<file path="src/rtl/em_reg_pkg.sv">
// Constants shared by the pipeline registers (FD/DE/EM/MW): default data width
// and the value loaded on reset or bubble insertion (all-zero, i.e. a nop).
package em_reg_pkg;

  localparam int          PIPE_DW     = 32;
  localparam logic [31:0] PIPE_BUBBLE = 32'h0000_0000;

endpackage

</file>
<file path="src/rtl/em_reg_pipe_field.sv">
// pipe_field: one DW-wide pipeline register field with synchronous reset,
// synchronous clear (bubble) and load enable. Priority: reset > clr > en.
module pipe_field
  import em_reg_pkg::*;
#(
  parameter int DW = PIPE_DW
) (
  input  logic          clk,
  input  logic          reset,
  input  logic          clr,
  input  logic          en,
  input  logic [DW-1:0] d,
  output logic [DW-1:0] q
);

  logic [DW-1:0] q_r;

  // Field register: a held field never samples d, so X on d cannot leak in.
  always_ff @(posedge clk) begin
    if (reset) begin
      q_r <= DW'(PIPE_BUBBLE);
    end else if (clr) begin
      q_r <= DW'(PIPE_BUBBLE);
    end else if (en) begin
      q_r <= d;
    end else begin
      q_r <= q_r;
    end
  end

  assign q = q_r;

endmodule

</file>
<file path="src/rtl/em_reg.sv">
// em_reg: EX->MEM pipeline register (pc, instr, extImm, grf_rt, aluResult).
// Optional macro EM_REG_CLR_EN adds a synchronous bubble input clr.
module em_reg
  import em_reg_pkg::*;
#(
  parameter int DW = PIPE_DW
) (
  input  logic          clk,
  input  logic          reset,
  input  logic          halt,
`ifdef EM_REG_CLR_EN
  input  logic          clr,
`endif
  input  logic [DW-1:0] e_pc,
  input  logic [DW-1:0] e_instr,
  input  logic [DW-1:0] e_extImm,
  input  logic [DW-1:0] e_grf_rt,
  input  logic [DW-1:0] e_aluResult,
  output logic [DW-1:0] m_pc,
  output logic [DW-1:0] m_instr,
  output logic [DW-1:0] m_extImm,
  output logic [DW-1:0] m_grf_rt,
  output logic [DW-1:0] m_aluResult
);

  logic clr_s;
  logic en_s;

`ifdef EM_REG_CLR_EN
  assign clr_s = clr;
`else
  assign clr_s = 1'b0;
`endif

  // One shared enable keeps all five fields moving in lockstep.
  assign en_s = ~halt;

  pipe_field #(.DW(DW)) u_pc (
    .clk(clk), .reset(reset), .clr(clr_s), .en(en_s), .d(e_pc), .q(m_pc)
  );

  pipe_field #(.DW(DW)) u_instr (
    .clk(clk), .reset(reset), .clr(clr_s), .en(en_s), .d(e_instr), .q(m_instr)
  );

  pipe_field #(.DW(DW)) u_ext_imm (
    .clk(clk), .reset(reset), .clr(clr_s), .en(en_s), .d(e_extImm), .q(m_extImm)
  );

  pipe_field #(.DW(DW)) u_grf_rt (
    .clk(clk), .reset(reset), .clr(clr_s), .en(en_s), .d(e_grf_rt), .q(m_grf_rt)
  );

  pipe_field #(.DW(DW)) u_alu_result (
    .clk(clk), .reset(reset), .clr(clr_s), .en(en_s), .d(e_aluResult), .q(m_aluResult)
  );

endmodule

</file>
<file path="config.mk">
export PLATFORM = ihp-sg13g2
export DESIGN_NAME = em_reg
export DESIGN_NICKNAME = d
export VERILOG_FILES = /design/src/rtl/em_reg_pkg.sv /design/src/rtl/em_reg_pipe_field.sv /design/src/rtl/em_reg.sv
export SDC_FILE = /design/constraint.sdc
export NUM_CORES = 1
export LEC_CHECK = 0
export BUFFER_PORTS_ARGS = -buffer_cell sg13g2_buf_2
export CORE_MARGIN = 35
export CORE_UTILIZATION = 45
export CTS_CLUSTER_DIAMETER = 40
export DETAILED_ROUTE_END_ITERATION = 8
export HOLD_SLACK_MARGIN = 0.08
export PLACE_DENSITY = 0.78
export SYNTH_ARGS = -nofsm -noshare
export SYNTH_HDL_FRONTEND = slang
export SYNTH_SLANG_ARGS = --single-unit
</file>
<file path="constraint.sdc">
create_clock -name clk -period 0.8 [get_ports clk]
set_input_delay 0.04 -clock clk [delete_from_list [all_inputs] [get_ports clk]]
set_output_delay 0.04 -clock clk [all_outputs]
set_load 0.02 [all_outputs]
</file>
-- Word-level counts from Yosys, hierarchy flattened
Index checks and enable logic that the tools add are counted.
- flip-flop bits (word level): 160
- latch bits: 0
- RAM bits: 0
- bits in read-only memories: 0
- input port bits: 163
- output and inout port bits: 160
- word-level logic and storage cells: 5
- memories kept: 0
- add/subtract/negate cells: 0
- multipliers: 0
- divide/modulo/power cells: 0
- order comparisons: 0
- equality and inequality tests: 0
- shifts and indexed selects: 0
- mux-type cells: 0
- bitwise gates (word level): 0
- reduce and logical (&&, ||, !) cells: 0

-- Logic depth before layout (Yosys ltp)
Gate-level depths: netlist of the first run.
- word-level depth: 0
- depth in mapped cells: 5
- mapped depth without buffers: 2

-- Hierarchy
A second synthesis of the first run with hierarchy kept.
- cell total of the unflattened synthesis: 707
- area total of the unflattened synthesis: 14085.2 um^2
- modules (own cells, without submodules) (module ; times used ; cells an instance ; area each (um^2) ; sequential area each (um^2)):
    pipe_field ; 5 ; 141 ; 2814.1 ; 1567.6
    em_reg ; 1 ; 2 ; 14.5 ; 0.0

-- Least setup slack after synthesis of the first run
Ideal clock, no wire load.
- path type: input-to-reg
- start: input halt
- end: register u_ext_imm.q_r[10], in the netlist u_ext_imm.q[10]
- setup time: 0.126 ns
- arrival: 0.398 ns
- data required time: 0.674 ns
- setup slack: 0.275 ns
- cell stages on the path: 5
- path buffers: 3
- path through: buf_16 > buf_16 > buf_8 > nand2b_1 > a21oi_1
- RTL lines (element ; RTL line ; RTL):
    start, declared ; em_reg.sv:10 ; input logic halt,
    end signal, assigned ; em_reg_pipe_field.sv:21 ; q_r <= DW'(PIPE_BUBBLE);
    end signal, assigned ; em_reg_pipe_field.sv:23 ; q_r <= DW'(PIPE_BUBBLE);
    end signal, assigned ; em_reg_pipe_field.sv:27 ; q_r <= q_r;
    end, declared ; em_reg_pipe_field.sv:16 ; logic [DW-1:0] q_r;

-- Final worst setup path of the first run
- start: register u_ext_imm.q_r[13], in the netlist u_ext_imm.q[13]
- end: output m_extImm[13]
- RTL lines (element ; RTL line ; RTL):
    end, declared ; em_reg.sv:21 ; output logic [DW-1:0] m_extImm,
No word-level cell between the ends.

==> results.md, run 1 <==
- CTS tree: done
- Hold Crit Class: primary input to flop
- Vias in the first global route: 7,904
- Initial antenna violation count: 0
- P&R area growth vs syn: 66.04%
- CTS H-tree depth: 5
- Synth area leader: dfrbpq_1
- Share of the synthesized area in the top cell type: 60.34%
- CTS Buf Count: 49
- Fin Clk Skew: 0 ns
- Buf/Inv on CP: 1
- Failing checks: fanout limit
- Worst R2R Setup Slack: 0.22 ns
- Pins over their slew limit: 0
- Critical R2R Capture: u_ext_imm.q[13]$_SDFFE_PP0N_
- Clock Tree Root: buf_8
- Worst setup path class: flop to output port
- VDD IR max: 0.02525 V
- Final wirelength: 46.24 mm
- Final hold vios: 0
- Min-Delay Path Depth: 3
- Later-pin clock latency in the skew report: 0.36 ns
- Initial DRC count: 456
- CP max stage cell: dfrbpq_1
- Largest cells by area after synthesis: dfrbpq_1 (60%), a21oi_1 (11%), nand2b_1 (11%)
- Overall routing resource usage: 10.23%
- Final core occ: 76.53%
- Clk slew on worst S/H paths: 0.03 ns
- Most instantiated cells after synthesis: a21oi_1 (160), dfrbpq_1 (160), nand2_1 (160), nand2b_1 (160), buf_8 (31)
- Routed Antenna Nets: 0
- Hold EP: u_alu_result.q[3]$_SDFFE_PP0N_
- Antenna cells: 0
- Top_reg_cell synth: dfrbpq_1
- Pin count of the biggest net entering global routing: 17
- Inst Count DP: 1,223
- Nets: 1,608
- Max-fanout violation count: 1
- CTS Sinks: 160
- DRC viols: 0
- Crit path cell chain: buf_8
- Sw Ratio: 17.68%
- Routed WL per cell: 32.04 um
- Sw power: 3.981 mW
- Cell Count, Final, Fillers Out: 1,443
- Post-DP HPWL: 31.14 mm
- Seq/Total Area, Yosys: 60.34%
- Chip height: 239.9 um
- Site row count: 44
- Global route overflow: 0
- GPL Wtd Cong: 0.5993
- Share of post-route cells with drive strength above 1: 29.38%
- First-pass GRT wire length: 65.11 mm
- Slew margin rel.: 92.43%
- R2R cell count: 2
- Reg power frac: 51.0%
- Power per cell area: 1044 nW/um^2
- Core region area: 28,180 um^2
- Die Width: 239.9 um
- Startpoint types: flop
- Crit path max fanout: 2
- Fillers: 1,034
- Initial core utilization: 46.09%
- Reg2reg start: u_ext_imm.q[13]$_SDFFE_PP0N_
- Endpoints failing setup: 0
- Combinational Power Share: 10.8%
- Clock Path Buffers: 3
- Worst setup EP type: output port
- Outcome: complete, but fails checks
- Mapped cell area: 12,990 um^2
- Max_cap viols: 0
- Worst Tran Pin Value: 0.1899 ns
- Via density: 5.356
- Vias: 7,728
- CP max stage delay: 0.24 ns
- CP top delay family: flip-flops
- Hold_sp: reset
- Worst Path Required: 0.76 ns
- Final min period: 0.7538 ns
- Pleak: 648.6 nW
- Cell-internal power: 18.54 mW
- Drt first pass iters: 5
- Port bufs: 322
- Critical Path AT: 0.71 ns
- Distinct cells, synth: 10
- Cells after synthesis: 695
- Number of top-level pins: 323
- Mean post-synth cell area: 18.69 um^2
- #FFs+latches synth: 160
- Die ar.: 57,550 um^2
- RSZ-0062 raised after global routing: false
- Tap Cells: 0
- YS warnings: 1
- Post-CTS setup buffers: 0
- Fin crit share: 94.22%
- Fmax achieved: 1.327 GHz
- Clock Power Share: 38.2%
==> cells in the final DEF (no fill, tap or decap), drive strengths merged <==
| cell type | instances |
|---|---|
| dlygate4sd3 | 171 |
| tiehi | 160 |
| nand2 | 160 |
| nand2b | 160 |
| dfrbpq | 160 |
| a21oi | 160 |
| buf | 472 |
==> routing by layer <==
| metal | global-route usage, % | wire [um] |
|---|---|---|
| Metal4 | 0.7621 | 2161 |
| Metal2 | 26.87 | 25420 |
| Metal3 | 14.63 | 18650 |
| Metal5 | 0 | 0 |
==> per-stage QoR <==
step / power, mW / TNS (ns) / area, um^2 / worst slack (ns) / hold WS [ns]
2_1_floorplan: 12.51 / 0 / 14140 / 0.2755 / 0.1522
3_3_place_gp: 13.29 / 0 / 17190 / 0.01781 / 0.2176
3_5_place_dp: 13.33 / -1.582 / 17200 / -0.2731 / 0.2220
4_1_cts: 22.39 / 0 / 21550 / 0.004097 / 0.08570
5_1_grt: 23.10 / 0 / 21570 / 0.001401 / 0.08107
6_report: 22.52 / 0 / 21570 / 0.04624 / 0.06607
==> state kept, by name, summed over array words and instances (netlist names) <==
signal / flops
u_alu_result.q: 32
u_ext_imm.q: 32
u_grf_rt.q: 32
u_instr.q: 32
u_pc.q: 32
==> what timing repair did <==
| item | 4_1_cts | 5_1_grt |
|---|---|---|
| hold buffers | 173 | 4 |
| setup endpoints to repair | 1 | 15 |
| pin swaps | 0 | 0 |
| hold endpoints to repair | 160 | 6 |
| gates resized for setup | 2 | 12 |
==> layout make-up <==
| type | instances | area (um^2) | share of cell area [%] |
|---|---|---|---|
| Sequential cell | 160 | 7847 | 36.38 |
| Timing Repair Buffer | 594 | 6960 | 32.27 |
| Multi-Input combinational cell | 480 | 4095 | 18.99 |
| Clock buffer | 49 | 1504 | 6.974 |
| Tie cell | 160 | 1161 | 5.384 |
==> power by group through the flow <==
stage | Clock, mW | Sequential, mW | Combinational (mW)
2_1_floorplan | 0 | 11.7 | 0.771
3_3_place_gp | 0 | 11.5 | 1.76
3_5_place_dp | 0 | 11.5 | 1.79
4_1_cts | 8.59 | 11.5 | 2.34
5_1_grt | 9.00 | 11.5 | 2.61
6_report | 8.60 | 11.5 | 2.44
==> worst max path at each step <==
stage / start / to / slack, ns / depth (start not counted)
after floorplan: halt / u_ext_imm.q[10]$_SDFFE_PP0N_ / 0.28 / 5
after global placement: reset / u_pc.q[14]$_SDFFE_PP0N_ / 0.02 / 4
after detailed placement: halt / u_instr.q[1]$_SDFFE_PP0N_ / -0.27 / 8
after CTS: halt / u_alu_result.q[17]$_SDFFE_PP0N_ / 0.004 / 6
after global routing: u_alu_result.q[6]$_SDFFE_PP0N_ / m_aluResult[6] / 0.001 / 1
final: u_ext_imm.q[13]$_SDFFE_PP0N_ / m_extImm[13] / 0.05 / 1
==> logic make-up (layout without fill, tap and decap cells) <==
| kind of cell | Yosys count | in the layout | synth area share [%] |
|---|---|---|---|
| AO/OA/AOI/OAI | 160 | 160 | 11.17 |
| flip-flops | 160 | 160 | 60.34 |
| AND/OR/NAND/NOR | 320 | 320 | 20.11 |
| other | 1 | 160 | 0.05587 |
| buffers and inverters | 54 | 643 | 8.311 |
(Power assumes the default switching activity.)
==> run 2, diff against run 1 <==
Settings changed: CTS_BUF_LIST set to sg13g2_buf_4 sg13g2_buf_8.
Clock period 0.8 ns to 0.83 ns, I/O delays scaled along.
==> run 2 against run 1 <==
The run still ends with fanout limit unresolved. First-iteration DRC count grew 17%. Wire length is 2.6% lower. Cell count down 0.76%. Count of clock-buffer cells in the layout unchanged. Power fell by 12%. Critical path depth unchanged. Combinational power fell by 9.4%. Utilization is 3.3 points lower. Register-to-register slack better by 0.03 ns. Via count down 2.5%. Setup slack better by 0.073 ns. Largest power group unchanged.
==> results.md, run 2 (synthesis results as in run 1) <==
- Clock Path Buffers: 3
- Share of post-route cells with drive strength above 1: 27.79%
- Clock Power Share: 33.4%
- CTS Buf Count: 49
- Chip height: 239.9 um
- CTS tree: done
- Drt first pass iters: 5
- RSZ-0062 raised after global routing: false
- Final worst slack: 0.1194 ns
- Final min period: 0.7106 ns
- DRC viols: 0
- Crit path max fanout: 2
- Sw Ratio: 17.83%
- Initial DRC count: 532
- Tap Cells: 0
- Routed Antenna Nets: 0
- Clk slew on worst S/H paths: 0.02 ns
- Critical Path AT: 0.67 ns
- Most common cell after layout, fill and taps aside: buf_2
- Fmax achieved: 1.407 GHz
- Outcome: complete, but fails checks
- Number of top-level pins: 323
- Pins over their slew limit: 0
- Max_cap viols: 0
- CTS Sinks: 160
- Port bufs: 322
- Critical R2R Capture: u_instr.q[29]$_SDFFE_PP0N_
- Via density: 5.260
- Site row count: 44
- Buf/Inv on CP: 1
- Crit path cell chain: buf_2
- Worst R2R Setup Slack: 0.25 ns
- Nets: 1,597
- Combinational Power Share: 11.1%
- Fin Clk Skew: 0 ns
- VDD IR max: 0.03023 V
- Design Power: 19.91 mW
- Post-DP HPWL: 30.97 mm
- Post-CTS setup buffers: 0
- Reg power frac: 55.5%
- P&R area growth vs syn: 58.99%
- Fin crit share: 85.62%
- Vias in the first global route: 7,631
- Critical Path End: m_instr[0]
- Final hold vios: 0
- Worst Tran Pin Value: 0.1932 ns
- Cell-internal power: 16.36 mW
- Final core occ: 73.28%
- Initial antenna violation count: 0
- Endpoints failing setup: 0
- Worst Path Required: 0.79 ns
- Die Width: 239.9 um
- CP max stage delay: 0.23 ns
- Routed WL per cell: 31.46 um
- Global route overflow: 0
- Antenna cells: 0
- Cell Count, Final, Fillers Out: 1,432
- CTS H-tree depth: 5
- Core region area: 28,180 um^2
- Max-fanout violation count: 1
- Vias: 7,533
- Initial core utilization: 46.09%
- Later-pin clock latency in the skew report: 0.30 ns
- Critical path startpoint: u_instr.q[0]$_SDFFE_PP0N_
- Inst Count DP: 1,223
- Hold Crit Class: primary input to flop
- Power per cell area: 964.1 nW/um^2
- CP top delay family: flip-flops
- GPL Wtd Cong: 0.6026
- Final wirelength: 45.05 mm
- Worst setup path class: flop to output port
- Slew margin rel.: 92.29%
- Die ar.: 57,550 um^2
- Pre-CTS WS: -0.08282 ns
- Startpoint types: flop
- Reg2reg start: u_instr.q[29]$_SDFFE_PP0N_
- CP max stage cell: dfrbpq_1
- Pin count of the biggest net entering global routing: 17
- Pleak: 667.5 nW
- Worst setup EP type: output port
- R2R cell count: 2
- Failing checks: fanout limit
- Stages on worst setup path: 1
- Clock Tree Root: buf_8
- Sw power: 3.550 mW
- First-pass GRT wire length: 63.35 mm
- Overall routing resource usage: 10.05%
## run 2: worst min-delay path by stage
stage               slack (ns)  depth (start not counted)            from                        endpoint
floorplan                 0.15                          2  e_aluResult[0]  u_alu_result.q[0]$_SDFFE_PP0N_
CTS                       0.09                          3           reset       u_instr.q[9]$_SDFFE_PP0N_
global route              0.11                          5            halt      u_instr.q[15]$_SDFFE_PP0N_
detailed placement        0.22                          3     e_instr[23]      u_instr.q[23]$_SDFFE_PP0N_
global placement          0.22                          3    e_grf_rt[26]     u_grf_rt.q[26]$_SDFFE_PP0N_
finish                    0.11                          3           reset      u_instr.q[12]$_SDFFE_PP0N_
## run 2: worst min-delay path: cells and delay by family
| family | cells | cell delay, ns |
|---|---|---|
| buf+inv | 2 | 0.29 |
| compound gates | 1 | 0.04 |
## run 2: final cells by class
type | instances | area, um^2
Clock buffer | 49 | 1156
Multi-Input combinational cell | 480 | 4064
Tie cell | 160 | 1161
Timing Repair Buffer | 583 | 6432
Sequential cell | 160 | 7838
Fill cell | 1149 | 7530
## run 2: per-stage QoR
| stage | setup TNS (ns) | hold slack, ns | cell area (um^2) |
|---|---|---|---|
| CTS | 0 | 0.08666 | 20650 |
| floorplan | 0 | 0.1537 | 14140 |
| global placement | 0 | 0.2195 | 16860 |
| detailed placement | -1.347 | 0.2239 | 16880 |
| global route | 0 | 0.1120 | 20650 |
| finish | 0 | 0.1084 | 20650 |
## run 2: power by group through the flow
stage / Clock, mW / Combinational (mW) / Sequential, mW
2_1_floorplan: 0 / 0.743 / 11.3
3_3_place_gp: 0 / 1.61 / 11.1
3_5_place_dp: 0 / 1.64 / 11.1
4_1_cts: 6.63 / 2.12 / 11.0
5_1_grt: 7.05 / 2.37 / 11.1
6_report: 6.65 / 2.21 / 11.1
## run 2: per-layer routing
layer / vias to the layer above / wire length (um) / global-route usage (%)
Metal4: 2 / 3071 / 0.7695
Metal1: 3700 / - / -
Metal3: 355 / 18330 / 14.54
Metal2: 3476 / 23630 / 26.16
Metal5: - / 13 / 0
## run 2: timing repair
| action | in CTS | in global routing |
|---|---|---|
| endpoints found under the setup margin | 0 | 0 |
| hold buffers | 160 | 0 |
| endpoints found under the hold margin | 160 | 0 |
| resized for setup | 0 | 0 |
==> run 3, diff against run 2 <==
Settings changed: CORE_UTILIZATION 45 to 50, PLACE_DENSITY 0.78 to 0.85.
==> run 3 against run 2 <==
The flow still finishes with violations (fanout limit). Register-to-register slack lost 0.02 ns. Largest cell class unchanged. Non-clock buffer count grew 11. Hold slack lost 0.040 ns. Sequential share of layout area shrank 0.45 points. Largest power group unchanged. Highest routed layer unchanged.
==> results.md, run 3 (synthesis results as in run 1) <==
- Fmax achieved: 1.416 GHz
- Post-CTS setup buffers: 0
- Share of post-route cells with drive strength above 1: 28.48%
- Worst Path Required: 0.79 ns
- Sw power: 3.853 mW
- Post-DP HPWL: 32.03 mm
- Max-fanout violation count: 1
- Final worst slack: 0.1236 ns
- Worst setup path class: flop to output port
- Worst setup EP type: output port
- Vias: 8,454
- Core region area: 24,920 um^2
- Most frequent cells in the layout: buf_2 (340), dlygate4sd3_1 (161), nand2b_1 (160), a21oi_1 (160), tiehi (160)
- Critical Path AT: 0.66 ns
- Pleak: 478.2 nW
- Cell-internal power: 16.41 mW
- Number of top-level pins: 323
- Die Width: 231.2 um
- Fillers: 769
- Tap Cells: 0
- Vias in the first global route: 8,223
- Initial core utilization: 52.12%
- Die ar.: 53,440 um^2
- Pin count of the biggest net entering global routing: 17
- Buf/Inv on CP: 1
- Endpoints failing setup: 0
- CTS Sinks: 160
- DP Area: 17,110 um^2
- Final std cell area, no fill: 20,910 um^2
- Area of the multi-input gates: 4068 um^2
- Slew margin rel.: 93.11%
- Final min period: 0.7064 ns
- Chip height: 231.2 um
- Startpoint types: flop
- Final hold vios: 0
- Antenna cells: 0
- Pre-CTS WS: -0.1116 ns
- CTS H-tree depth: 5
- Routed WL per cell: 36.53 um
- CP top delay family: flip-flops
- Max_cap viols: 0
- Later-pin clock latency in the skew report: 0.30 ns
- Fin Clk Skew: 0 ns
- Power per cell area: 969.2 nW/um^2
- Overall routing resource usage: 12.59%
- Clock Power Share: 33.7%
- Crit path cell chain: buf_2
- Initial DRC count: 723
- Port bufs: 322
- GPL Wtd Cong: 0.6140
- CP max stage delay: 0.22 ns
- Outcome: complete, but fails checks
- Reg power frac: 54.6%
- Clock Path Buffers: 3
- Clk slew on worst S/H paths: 0.03 ns
- Nets: 1,608
- First-pass GRT wire length: 73.63 mm
- Routed Antenna Nets: 0
- Drt first pass iters: 5
- Most common cell after layout, fill and taps aside: buf_2
- Register Area: 7842 um^2
- CTS Buf Count: 49
- Worst Tran Pin Value: 0.1727 ns
- Sw Ratio: 19.01%
- Final wirelength: 52.71 mm
- Global route overflow: 0
- VDD IR max: 0.01397 V
- Via density: 5.859
- Hold Slack: 0.06854 ns
- Fin crit share: 85.11%
- CTS tree: done
- Combinational Power Share: 11.7%
- DRC viols: 0
- P&R area growth vs syn: 60.96%
- RSZ-0062 raised after global routing: false
- CP max stage cell: dfrbpq_1
- Clock Tree Root: buf_8
- Hold Crit Class: primary input to flop
- Initial antenna violation count: 0
- Pins over their slew limit: 0
- Failing checks: fanout limit
- Crit path max fanout: 2
- Site row count: 41
run 3: changes by cell type in the layout (fill, tap and decap cells not counted), sizes merged:
cell         previous run  this run
dlygate4sd3           160       161
buf                   472       482
run 3: routing by layer:
metal	wire length [um]	share of wire, %	global-route usage [%]	vias up
Metal5	15	0.028	0	-
Metal2	27310	52	33.57	4121
Metal4	5041	9.6	1.612	4
Metal1	-	-	-	3712
Metal3	20340	39	17.07	617
run 3: timing repair:
item                                   CTS  global route
gates resized for setup                  0             4
endpoints found under the hold margin  160             1
hold buffers                           165             1
setup endpoints to repair                0             5
run 3: area by class of cell:
class	count	area share [%]
Sequential cell	160	37.51
Clock buffer	49	5.528
Multi-Input combinational cell	480	19.46
Tie cell	160	5.554
Timing Repair Buffer	594	31.95
run 3: final timing paths:
path | start | endpoint | slack [ns] | cells past startpoint
hold / removal | reset | u_ext_imm.q[18]$_SDFFE_PP0N_ | 0.07 | 3
hold reg to reg | u_pc.q[6]$_SDFFE_PP0N_ | u_pc.q[6]$_SDFFE_PP0N_ | 0.30 | 2
setup / recovery | u_grf_rt.q[19]$_SDFFE_PP0N_ | m_grf_rt[19] | 0.12 | 1
setup reg to reg | u_alu_result.q[25]$_SDFFE_PP0N_ | u_alu_result.q[25]$_SDFFE_PP0N_ | 0.23 | 2
run 3: power groups by stage:
stage,clock network (mW),logic (mW),registers [mW]
after floorplan,0,0.743,11.3
after global placement,0,1.66,11.1
after detailed placement,0,1.70,11.1
after CTS,6.66,2.21,11.0
after global routing,7.10,2.51,11.1
final,6.82,2.37,11.1
run 3: through the flow:
step | util, % | total power, mW | instances | setup TNS (ns)
6_report | 83.90 | 20.26 | 1443 | 0
5_1_grt | 83.90 | 20.71 | 1443 | 0
2_1_floorplan | - | 12.06 | 854 | 0
3_5_place_dp | 68.67 | 12.82 | 1233 | -0.9348
4_1_cts | 84.12 | 19.90 | 1447 | 0
3_3_place_gp | 68.55 | 12.76 | 1229 | 0
run 3: worst register-to-register path, delay by kind of cell, from the launching register on:
family / cells / stage delay (ns)
AOI/OAI and AO/OA: 1 / 0.14
and+or+nand+nor: 1 / 0.10
DFF: 1 / 0.21
